===== src/rtl/fanctrl_cfg_loader_pkg.sv =====
// Shared definitions for the fan controller configuration loader: register
// addresses, frame lengths and FSM/mode encodings.
package fanctrl_cfg_loader_pkg;

  localparam logic [3:0] ADDR_A0     = 4'd0;
  localparam logic [3:0] ADDR_A1     = 4'd1;
  localparam logic [3:0] ADDR_B0     = 4'd2;
  localparam logic [3:0] ADDR_B1     = 4'd3;
  localparam logic [3:0] ADDR_B2     = 4'd4;
  localparam logic [3:0] ADDR_PERIOD = 4'd5;
  localparam logic [3:0] ADDR_MIN    = 4'd6;
  localparam logic [3:0] ADDR_LAST   = 4'd6;

  localparam int unsigned NUM_COEF       = 5;
  localparam int unsigned PERIOD_NIBBLES = 3;
  localparam int unsigned MIN_NIBBLES    = 2;

  typedef enum logic [1:0] {
    IDLE    = 2'd0,
    ADDR    = 2'd1,
    PAYLOAD = 2'd2,
    DISCARD = 2'd3
  } cfg_state_e;

  typedef enum logic {
    MODE_RUN    = 1'b0,
    MODE_CONFIG = 1'b1
  } cfg_mode_e;

  // Payload length in nibbles for a (valid) register address.
  function automatic int unsigned frame_nibbles(input logic [3:0] addr,
                                                input int unsigned coef_nibbles);
    if (addr == ADDR_PERIOD) return PERIOD_NIBBLES;
    if (addr == ADDR_MIN)    return MIN_NIBBLES;
    return coef_nibbles;
  endfunction

endpackage


===== src/rtl/fanctrl_cfg_loader_shifter.sv =====
// Payload assembler: MSB-first nibble shift register with a nibble down-counter
// that flags the final nibble of a frame.
module cfg_nibble_shifter #(
  parameter int unsigned DATA_W = 32,
  parameter int unsigned CNT_W  = 3
) (
  input  logic              clk_i,
  input  logic              rstn_i,
  input  logic              load,
  input  logic              shift,
  input  logic [CNT_W-1:0]  count_init,
  input  logic [3:0]        nibble,
  output logic [DATA_W-1:0] value_c,
  output logic              last_c
);

  logic [DATA_W-1:0] data_q;
  logic [CNT_W-1:0]  count_q;

  always_ff @(posedge clk_i or negedge rstn_i) begin
    if (!rstn_i) begin
      data_q  <= '0;
      count_q <= '0;
    end else if (load) begin
      data_q  <= '0;
      count_q <= count_init;
    end else if (shift) begin
      data_q  <= value_c;
      count_q <= count_q - CNT_W'(1);
    end
  end

  // Value including the nibble presented this cycle, so the last strobe can commit directly.
  assign value_c = DATA_W'({data_q, nibble});
  assign last_c  = (count_q == '0);

endmodule


===== src/rtl/fanctrl_cfg_loader.sv =====
// Nibble-serial configuration loader: stages framed writes in shadow registers
// and applies them atomically to the PID/PWM active registers on window exit.
module fanctrl_cfg_loader
  import fanctrl_cfg_loader_pkg::*;
#(
  parameter int unsigned REG_BITWIDTH = 32,
  parameter int unsigned ADC_BITWIDTH = 8,
  parameter int unsigned PERIOD_RST   = 399,
  parameter int unsigned MIN_RST      = 0
) (
  input  logic                    clk_i,
  input  logic                    rstn_i,
  input  logic                    config_en_i,
  input  logic                    strb_i,
  input  logic [3:0]              data_i,
  output logic [REG_BITWIDTH-1:0] a0_o,
  output logic [REG_BITWIDTH-1:0] a1_o,
  output logic [REG_BITWIDTH-1:0] b0_o,
  output logic [REG_BITWIDTH-1:0] b1_o,
  output logic [REG_BITWIDTH-1:0] b2_o,
  output logic [ADC_BITWIDTH:0]   pwm_period_o,
  output logic [ADC_BITWIDTH-1:0] pwm_min_o,
  output logic                    busy_o,
  output logic                    applied_o,
  output logic                    err_o
);

  localparam int unsigned COEF_NIBBLES = REG_BITWIDTH / 4;
  localparam int unsigned MAX_NIBBLES  = (COEF_NIBBLES > PERIOD_NIBBLES) ? COEF_NIBBLES
                                                                         : PERIOD_NIBBLES;
  localparam int unsigned CNT_W        = $clog2(MAX_NIBBLES);
  localparam int unsigned SR_W         = 4 * MAX_NIBBLES;
  localparam int unsigned PERIOD_W     = ADC_BITWIDTH + 1;
  localparam int unsigned MIN_W        = ADC_BITWIDTH;

  cfg_state_e state, state_next;
  logic       config_en_q;
  logic [2:0] addr_q;
  logic       rise_c, exit_c;
  logic       load, shift, shadow_we, apply, err_set;
  logic       err_q, applied_q, busy_q;

  logic [CNT_W-1:0] count_init;
  logic [SR_W-1:0]  value_c;
  logic             last_c;

  logic [REG_BITWIDTH-1:0] shadow_coef [NUM_COEF];
  logic [REG_BITWIDTH-1:0] active_coef [NUM_COEF];
  logic [PERIOD_W-1:0]     shadow_period, period_q;
  logic [MIN_W-1:0]        shadow_min, min_q;

  assign rise_c     = config_en_i & ~config_en_q;
  assign exit_c     = ~config_en_i & config_en_q;
  assign count_init = CNT_W'(frame_nibbles(data_i, COEF_NIBBLES) - 1);

  cfg_nibble_shifter #(
    .DATA_W (SR_W),
    .CNT_W  (CNT_W)
  ) u_shifter (
    .clk_i      (clk_i),
    .rstn_i     (rstn_i),
    .load       (load),
    .shift      (shift),
    .count_init (count_init),
    .nibble     (data_i),
    .value_c    (value_c),
    .last_c     (last_c)
  );

  always_ff @(posedge clk_i or negedge rstn_i) begin
    if (!rstn_i) begin
      state       <= IDLE;
      config_en_q <= 1'b0;
      addr_q      <= '0;
      err_q       <= 1'b0;
      applied_q   <= 1'b0;
      busy_q      <= 1'b0;
    end else begin
      state       <= state_next;
      config_en_q <= config_en_i;
      applied_q   <= apply;
      busy_q      <= (state_next == PAYLOAD);
      if (load) addr_q <= data_i[2:0];
      if (rise_c)       err_q <= 1'b0;
      else if (err_set) err_q <= 1'b1;
    end
  end

  // Window exit is decided before any strobe, so an exit-cycle strobe is dropped.
  always_comb begin
    state_next = state;
    load       = 1'b0;
    shift      = 1'b0;
    shadow_we  = 1'b0;
    apply      = 1'b0;
    err_set    = 1'b0;
    case (state)
      IDLE: begin
        if (rise_c) state_next = ADDR;
      end
      ADDR: begin
        if (exit_c) begin
          apply      = ~err_q;
          state_next = IDLE;
        end else if (strb_i) begin
          if (data_i <= ADDR_LAST) begin
            load       = 1'b1;
            state_next = PAYLOAD;
          end else begin
            err_set    = 1'b1;
            state_next = DISCARD;
          end
        end
      end
      PAYLOAD: begin
        if (exit_c) begin
          err_set    = 1'b1;
          state_next = IDLE;
        end else if (strb_i) begin
          shift = 1'b1;
          if (last_c) begin
            shadow_we  = 1'b1;
            state_next = ADDR;
          end
        end
      end
      DISCARD: begin
        if (exit_c) state_next = IDLE;
      end
      default: state_next = IDLE;
    endcase
  end

  // Shadow bank: holds the last completed write per address across windows.
  always_ff @(posedge clk_i or negedge rstn_i) begin
    if (!rstn_i) begin
      for (int i = 0; i < NUM_COEF; i++) shadow_coef[i] <= '0;
      shadow_period <= PERIOD_W'(PERIOD_RST);
      shadow_min    <= MIN_W'(MIN_RST);
    end else if (shadow_we) begin
      for (int i = 0; i < NUM_COEF; i++) begin
        if ({1'b0, addr_q} == 4'(i)) shadow_coef[i] <= value_c[REG_BITWIDTH-1:0];
      end
      if ({1'b0, addr_q} == ADDR_PERIOD) shadow_period <= value_c[PERIOD_W-1:0];
      if ({1'b0, addr_q} == ADDR_MIN)    shadow_min    <= value_c[MIN_W-1:0];
    end
  end

  // Active bank: only changes as a whole, so FanCTRL never sees a torn set.
  always_ff @(posedge clk_i or negedge rstn_i) begin
    if (!rstn_i) begin
      for (int i = 0; i < NUM_COEF; i++) active_coef[i] <= '0;
      period_q <= PERIOD_W'(PERIOD_RST);
      min_q    <= MIN_W'(MIN_RST);
    end else if (apply) begin
      for (int i = 0; i < NUM_COEF; i++) active_coef[i] <= shadow_coef[i];
      period_q <= shadow_period;
      min_q    <= shadow_min;
    end
  end

  assign a0_o         = active_coef[0];
  assign a1_o         = active_coef[1];
  assign b0_o         = active_coef[2];
  assign b1_o         = active_coef[3];
  assign b2_o         = active_coef[4];
  assign pwm_period_o = period_q;
  assign pwm_min_o    = min_q;
  assign busy_o       = busy_q;
  assign applied_o    = applied_q;
  assign err_o        = err_q;

endmodule


===== config.mk =====
export PLATFORM = ihp-sg13g2
export DESIGN_NAME = fanctrl_cfg_loader
export DESIGN_NICKNAME = d
export VERILOG_FILES = /design/src/rtl/fanctrl_cfg_loader_pkg.sv /design/src/rtl/fanctrl_cfg_loader_shifter.sv /design/src/rtl/fanctrl_cfg_loader.sv
export SDC_FILE = /design/constraint.sdc
export NUM_CORES = 1
export LEC_CHECK = 0
export BUFFER_PORTS_ARGS = -buffer_cell sg13g2_buf_2
export CAP_MARGIN = 10
export CELL_PAD_IN_SITES_DETAIL_PLACEMENT = 1
export CELL_PAD_IN_SITES_GLOBAL_PLACEMENT = 2
export CORE_MARGIN = 24
export CORE_UTILIZATION = 30
export DETAILED_ROUTE_END_ITERATION = 10
export GPL_TIMING_DRIVEN = 0
export PLACE_DENSITY = 0.64
export SLEW_MARGIN = 5
export SYNTH_ARGS = -nofsm -noshare
export SYNTH_HDL_FRONTEND = slang
export SYNTH_SLANG_ARGS = --single-unit

===== constraint.sdc =====
create_clock -name clk_i -period 4.4 [get_ports clk_i]
set_input_delay 0.22 -clock clk_i [delete_from_list [all_inputs] [get_ports clk_i]]
set_output_delay 0.22 -clock clk_i [all_outputs]
set_load 0.05 [all_outputs]

==> summary.md, run 1 <==
| Metric | Value |
|---|---|
| 1st-iter DRT viols | 180 |
| Final slew viol count | 0 |
| CTS buffer count | 59 |
| Cell accounting for the most synthesized area | dfrbpq_1 |
| DP Wirelength | 48050 um |
| Data required, critical path | 4.56 ns |
| DIE HEIGHT | 354.2 um |
| TritonCTS clock tree | built |
| Buffers on Ports | 187 |
| Num tapcells | 0 |
| Clk buf depth | 3 |
| CP endpoint kind | flop |
| Io pins | 188 |
| Syn nets | 1009 |
| TritonRoute pass-1 iters | 5 |
| Psw | 2.010 mW |
| Reg2Reg Depth | 9 |
| Post-route design area | 0.03369 mm2 |
| # rows | 80 |
| Cells after Synth | 1001 |
| H-tree depth | 3 |
| Register bit total from synthesis | 394 |
| Worst-path fanout max | 8 |
| Syn Area/Cell | 28.10 um2 |
| Share of the synthesized area in the top cell type | 68.61% |
| Placed Cells | 1308 |
| Unrepaired setup endpoints after global routing | no |
| Post-cts sizing count | 0 |
| Routed wire length | 63180 um |
| Final Skew | 0.008771 ns |
| Most instantiated library cell after synthesis | dfrbpq_1 |
| Top FF cell, synth | dfrbpq_1 |
| Max-cap violations | 0 |
| Hold depth | 1 |
| Final hold slack | 0.06214 ns |
| Largest net degree at the start of global routing | 9 |
| Power density cells | 300.8 mW/mm2 |
| Status | finished clean |
| Ranking of synthesized cells by area | dfrbpq_1 (69%), mux2_1 (20%), mux2_2 (2.3%) |
| Hold Fails Final Rpt | 0 |
| CTS Root Cell | buf_16 |
| Global-route wire length before repair | 90020 um |
| WL Metal4 | 45 um |
| Critical Path Source Type | flop |
| Sw Share | 19.84% |
| Clock Sinks | 394 |
| Finish-stage setup viols | 0 |
| Final ANT Viol Nets | 0 |
| Hold_sp | config_en_i |
| CP arrival | 2.21 ns |
| # diodes | 0 |
| Combinational share of power | 12.3% |
| Reg clk slew, reported paths | 0.02 ns |
| Max VDD drop | 0.002264 V |
| CP Class | reg -> reg |
| Ratio of cells with drive above 1 in the final layout | 26.06% |
| Cell Area, Placed | 0.03070 mm2 |
| Vias | 8812 |
| Metal2 WL | 29310 um |
| Internal power | 8.119 mW |
| Reg-to-Reg Start | config_en_q$_DFF_PN0_ |
| Critical path origin | config_en_q$_DFF_PN0_ |
| Synth Cell Area | 0.02813 mm2 |
| Relative slew slack | 76.89% |
| Tightest Pin Transition | 0.5794 ns |
| Crit share post-route | 46.42% |
| Metal3 wire length | 33830 um |
| DRC | 0 |
| Fmax | 0.4896 GHz |
| Yosys cell types | 30 |
| Hold buffers post-CTS | 0 |
| Pins over their fanout limit | 0 |
| Total die area | 0.1255 mm2 |
| Most common library cells after synthesis | dfrbpq_1 (394), mux2_1 (317), nand2_1 (64), buf_2 (46), mux2_2 (32) |
| Gr usage total | 6.535% |
| Vias in the first global route | 10330 |
| Wire length per cell | 45.98 um |
| DR vias/cell | 6.413 |
| Nets | 1377 |
| Class of the tightest hold or removal check | in -> reg |
| Clock Power Share | 32.2% |
| Core footprint | 0.09246 mm2 |
| P&R area growth vs syn | 19.77% |
| Register share of total power | 55.5% |
| Clock period minus worst slack | 2.042 ns |
| Layout Cells excl Fill | 1374 |
| GRT Residual Overflow | 0 |
| Synth Warn # | 1 |
| Static leakage power | 3835 nW |
| Register area share after synthesis | 68.61% |
| Clock Latency Late Sink | 0.29 ns |
| Starting Density | 30.42% |
| Die width | 354.2 um |
| GP Congestion | 0.5275 |
| Initial antenna violation count | 0 |
| # Post-CTS Setup Buffers | 0 |
stage by stage:
stage / TNS [ns] / total power, mW / setup slack, ns / util [%]
after global placement: -312.04 / 6.934 / -1.146 / 32.26
after CTS: 0 / 10.22 / 2.210 / 36.44
after global routing: 0 / 10.46 / 2.128 / 36.44
after floorplan: 0 / 6.420 / 2.978 / -
final: 0 / 10.13 / 2.358 / 36.44
after detailed placement: 0 / 6.938 / 2.149 / 33.20
path summary, 6_finish.rpt:
path                                                endpoint  slack (ns)
worst max-delay path              shadow_coef[3]$_DFFE_PN0P_        2.36
min in group asynchronous       shadow_coef[145]$_DFFE_PN0P_        0.54
worst min register to register   pwm_period_o[3]$_DFFE_PN1P_        0.29
worst min-delay path                   config_en_q$_DFF_PN0_        0.06
worst max register to register    shadow_coef[3]$_DFFE_PN0P_        2.36
max in group asynchronous         shadow_coef[3]$_DFFE_PN0P_        3.00
power by group through the flow:
stage	Clock, mW	Sequential, mW	Combinational [mW]
floorplan	0	5.83	0.595
global placement	0	5.73	1.21
detailed placement	0	5.66	1.28
CTS	3.31	5.63	1.28
global route	3.44	5.65	1.36
finish	3.27	5.62	1.25
registers in the layout, summed over array words and instances (netlist names):
register,cells
a0_o,32
a1_o,32
addr_q,3
applied_o,1
b0_o,32
b1_o,32
b2_o,32
busy_o,1
config_en_q,1
err_o,1
pwm_min_o,8
pwm_period_o,9
shadow_coef,160
shadow_min,8
shadow_period,9
state,2
u_shifter.count_q,3
u_shifter.data_q,28
routing by layer:
| layer | up-vias | GRT usage (%) | part of all wire [%] |
|---|---|---|---|
| Metal5 | - | 0 | 0 |
| Metal4 | 0 | 0 | 0.071 |
| Metal3 | 12 | 12.63 | 54 |
| Metal2 | 4260 | 13.52 | 46 |
| Metal1 | 4540 | - | - |
cells by family after synthesis:
family          share of synthesized area [%]
xor+xnor                               0.1032
mux                                     22.72
flops                                   68.61
buf+inv                                 3.793
simple gates                            3.173
compound gates                          1.600
layout make-up:
class	count	area [um2]
Buffer	88	967.1
Clock buffer	66	2994
Fill cell	5853	58770
Inverter	18	99.79
Multi-Input combinational cell	501	7762
Sequential cell	394	19300
Timing Repair Buffer	307	2567
layout by cell type (no fill, tap or decap):
| master | instances |
|---|---|
| dfrbpq_1 | 394 |
| mux2_1 | 317 |
| buf_2 | 233 |
| buf_1 | 142 |
| buf_16 | 66 |
| nand2_1 | 64 |
| mux2_2 | 32 |
| a21oi_1 | 28 |
| inv_1 | 17 |
| o21ai_1 | 17 |
| buf_8 | 11 |
| buf_4 | 9 |
| nor4_1 | 6 |
| nor3_1 | 5 |
| nand4_1 | 4 |
| and2_1 | 3 |
| nor4_2 | 3 |
| nand2b_2 | 2 |
| or2_1 | 2 |
| nand2b_1 | 2 |
| and3_1 | 2 |
| a221oi_1 | 2 |
| nor2b_1 | 2 |
| xnor2_1 | 2 |
| nand3_1 | 2 |
| nor2_1 | 2 |
| a21o_1 | 1 |
| nand3b_1 | 1 |
| nor2b_2 | 1 |
| or4_1 | 1 |
| inv_2 | 1 |
critical path: stages, from the launching register on:
cell      delay (ns)
dfrbpq_1        0.18
buf_8           0.08
nor2b_2         0.08
buf_8           0.08
or4_1           0.18
buf_4           0.09
nor4_2          0.43
buf_8           0.21
buf_1           0.32
mux2_2          0.26
(Power assumes the default switching activity.)
==> run 2, diff against run 1 <==
- clock period: 4.4 -> 1.9 ns (I/O delays scaled with it)
==> summary.md, run 2 (synthesis results as in run 1) <==
| Metric | Value |
|---|---|
| Crit share post-route | 93.42% |
| DIE HEIGHT | 354.2 um |
| Vias in the first global route | 10380 |
| CP Class | in -> reg |
| Reg clk slew, reported paths | 0.03 ns |
| CTS Root Cell | buf_16 |
| TritonCTS clock tree | built |
| Final Skew | 0.008644 ns |
| CP endpoint kind | flop |
| WL Metal4 | 87 um |
| Routed wire length | 63480 um |
| Total die area | 0.1255 mm2 |
| Data required, critical path | 2.07 ns |
| CP arrival | 1.94 ns |
| Critical path origin | config_en_i |
| Largest net degree at the start of global routing | 9 |
| CTS buffer count | 59 |
| 1st-iter DRT viols | 224 |
| Finish-stage setup viols | 0 |
| Num tapcells | 0 |
| Static leakage power | 3826 nW |
| Commonest non-fill, non-tap cell in the layout | dfrbpq_1 |
| Ratio of cells with drive above 1 in the final layout | 27.36% |
| GRT Residual Overflow | 0 |
| TritonRoute pass-1 iters | 5 |
| Hold depth | 4 |
| # diodes | 0 |
| Final ANT Viol Nets | 0 |
| Clock Sinks | 394 |
| Post-route design area | 0.03389 mm2 |
| Class of the tightest hold or removal check | in -> reg |
| Cell Area, Placed | 0.03070 mm2 |
| Global-route wire length before repair | 90400 um |
| Starting Density | 30.42% |
| Final slew viol count | 0 |
| Critical Path Source Type | input port |
| Metal3 wire length | 34020 um |
| Max Used Layer | Metal4 |
| R2R Path End | shadow_coef[17]$_DFFE_PN0P_ |
| Status | finished clean |
| Max VDD drop | 0.005239 V |
| Max reg flops | 160 |
| Buffers on Ports | 187 |
| Core Util, Final | 36.65% |
| Vias | 8868 |
| Die width | 354.2 um |
| Io pins | 188 |
| GP Congestion | 0.5275 |
| Hold Fails Final Rpt | 0 |
| Relative slew slack | 84.41% |
| Clock period minus worst slack | 1.775 ns |
| Reg2Reg Setup Slack | 0.14 ns |
| DR vias/cell | 6.403 |
| Unrepaired setup endpoints after global routing | no |
| Metal2 WL | 29370 um |
| DRC | 0 |
| Power density cells | 692.6 mW/mm2 |
| Pins over their fanout limit | 0 |
| Nets | 1388 |
| Initial antenna violation count | 0 |
| Worst-path fanout max | 8 |
| Most frequent cells in the layout | dfrbpq_1 (394), mux2_1 (317), buf_2 (248), buf_1 (131), buf_16 (66) |
| Fmax | 0.5634 GHz |
| Clock Latency Late Sink | 0.29 ns |
| Gr usage total | 6.563% |
| Core footprint | 0.09246 mm2 |
| P&R area growth vs syn | 20.47% |
| DP Wirelength | 48050 um |
| Reg-to-Reg Start | config_en_q$_DFF_PN0_ |
| WHS Endpoint | u_shifter.data_q[1]$_DFFE_PN0P_ |
| Final hold slack | 0.09982 ns |
| H-tree depth | 3 |
| Hold_sp | data_i[1] |
| Wire length per cell | 45.83 um |
| Largest Register | shadow_coef |
| Tightest Pin Transition | 0.3909 ns |
| Reg2Reg Depth | 11 |
| Max-cap violations | 0 |
| Clk buf depth | 3 |
| # rows | 80 |
run 2: worst max-delay path: stages:
cell           delay, ns
dlygate4sd3_1       0.36
buf_2               0.10
nand2b_1            0.14
nor4_1              0.14
buf_1               0.18
buf_2               0.14
buf_2               0.19
buf_2               0.16
buf_1               0.23
mux2_1              0.21
run 2: final cells by class:
cell class | count | area (um2)
inverters | 18 | 99.79
repair buffers | 318 | 2760
fillers | 5847 | 58570
multi-input cells | 501 | 7762
clock buffers | 66 | 2994
flip-flops and latches | 394 | 19300
plain buffers | 88 | 970.7
run 2: how the worst max path moves through the flow:
| stage | slack [ns] | cells after the start | end |
|---|---|---|---|
| after floorplan | 0.48 | 8 | shadow_coef[3]$_DFFE_PN0P_ |
| after global placement | -3.52 | 1 | b1_o[24]$_DFFE_PN0P_ |
| after detailed placement | -0.26 | 9 | b1_o[3]$_DFFE_PN0P_ |
| after CTS | 0.005 | 10 | a0_o[10]$_DFFE_PN0P_ |
| after global routing | 0.01 | 9 | a1_o[6]$_DFFE_PN0P_ |
| final | 0.13 | 10 | a1_o[17]$_DFFE_PN0P_ |
run 2: report_power, final:
part / internal, mW / switching (mW) / total, mW
Clock: 5.04 / 2.51 / 7.56
Combinational: 1.08 / 1.81 / 2.89
Sequential: 12.7 / 0.330 / 13.0
Total: 18.8 / 4.65 / 23.5
run 2: metal layers:
layer,global-route usage [%],vias up
Metal3,12.70,16
Metal4,0,0
Metal2,13.55,4296
Metal5,0,-
Metal1,-,4556
run 2: repair_timing:
action,4_1_cts,5_1_grt
hold endpoints to repair,2,0
setup endpoints to repair,160,57
pin swaps,3,0
setup buffers,10,0
gates resized for setup,7,9
hold buffers,1,0
run 2: through the flow:
| step | instances | setup WS [ns] | power, mW | TNS [ns] |
|---|---|---|---|---|
| after CTS | 1385 | 0.005293 | 23.67 | 0 |
| final | 1385 | 0.1251 | 23.47 | 0 |
| after detailed placement | 1308 | -0.2612 | 16.07 | -17.75 |
| after global routing | 1385 | 0.01083 | 24.23 | 0 |
| after global placement | 1188 | -3.521 | 16.06 | -1247.79 |
| after floorplan | 1001 | 0.4780 | 14.87 | 0 |
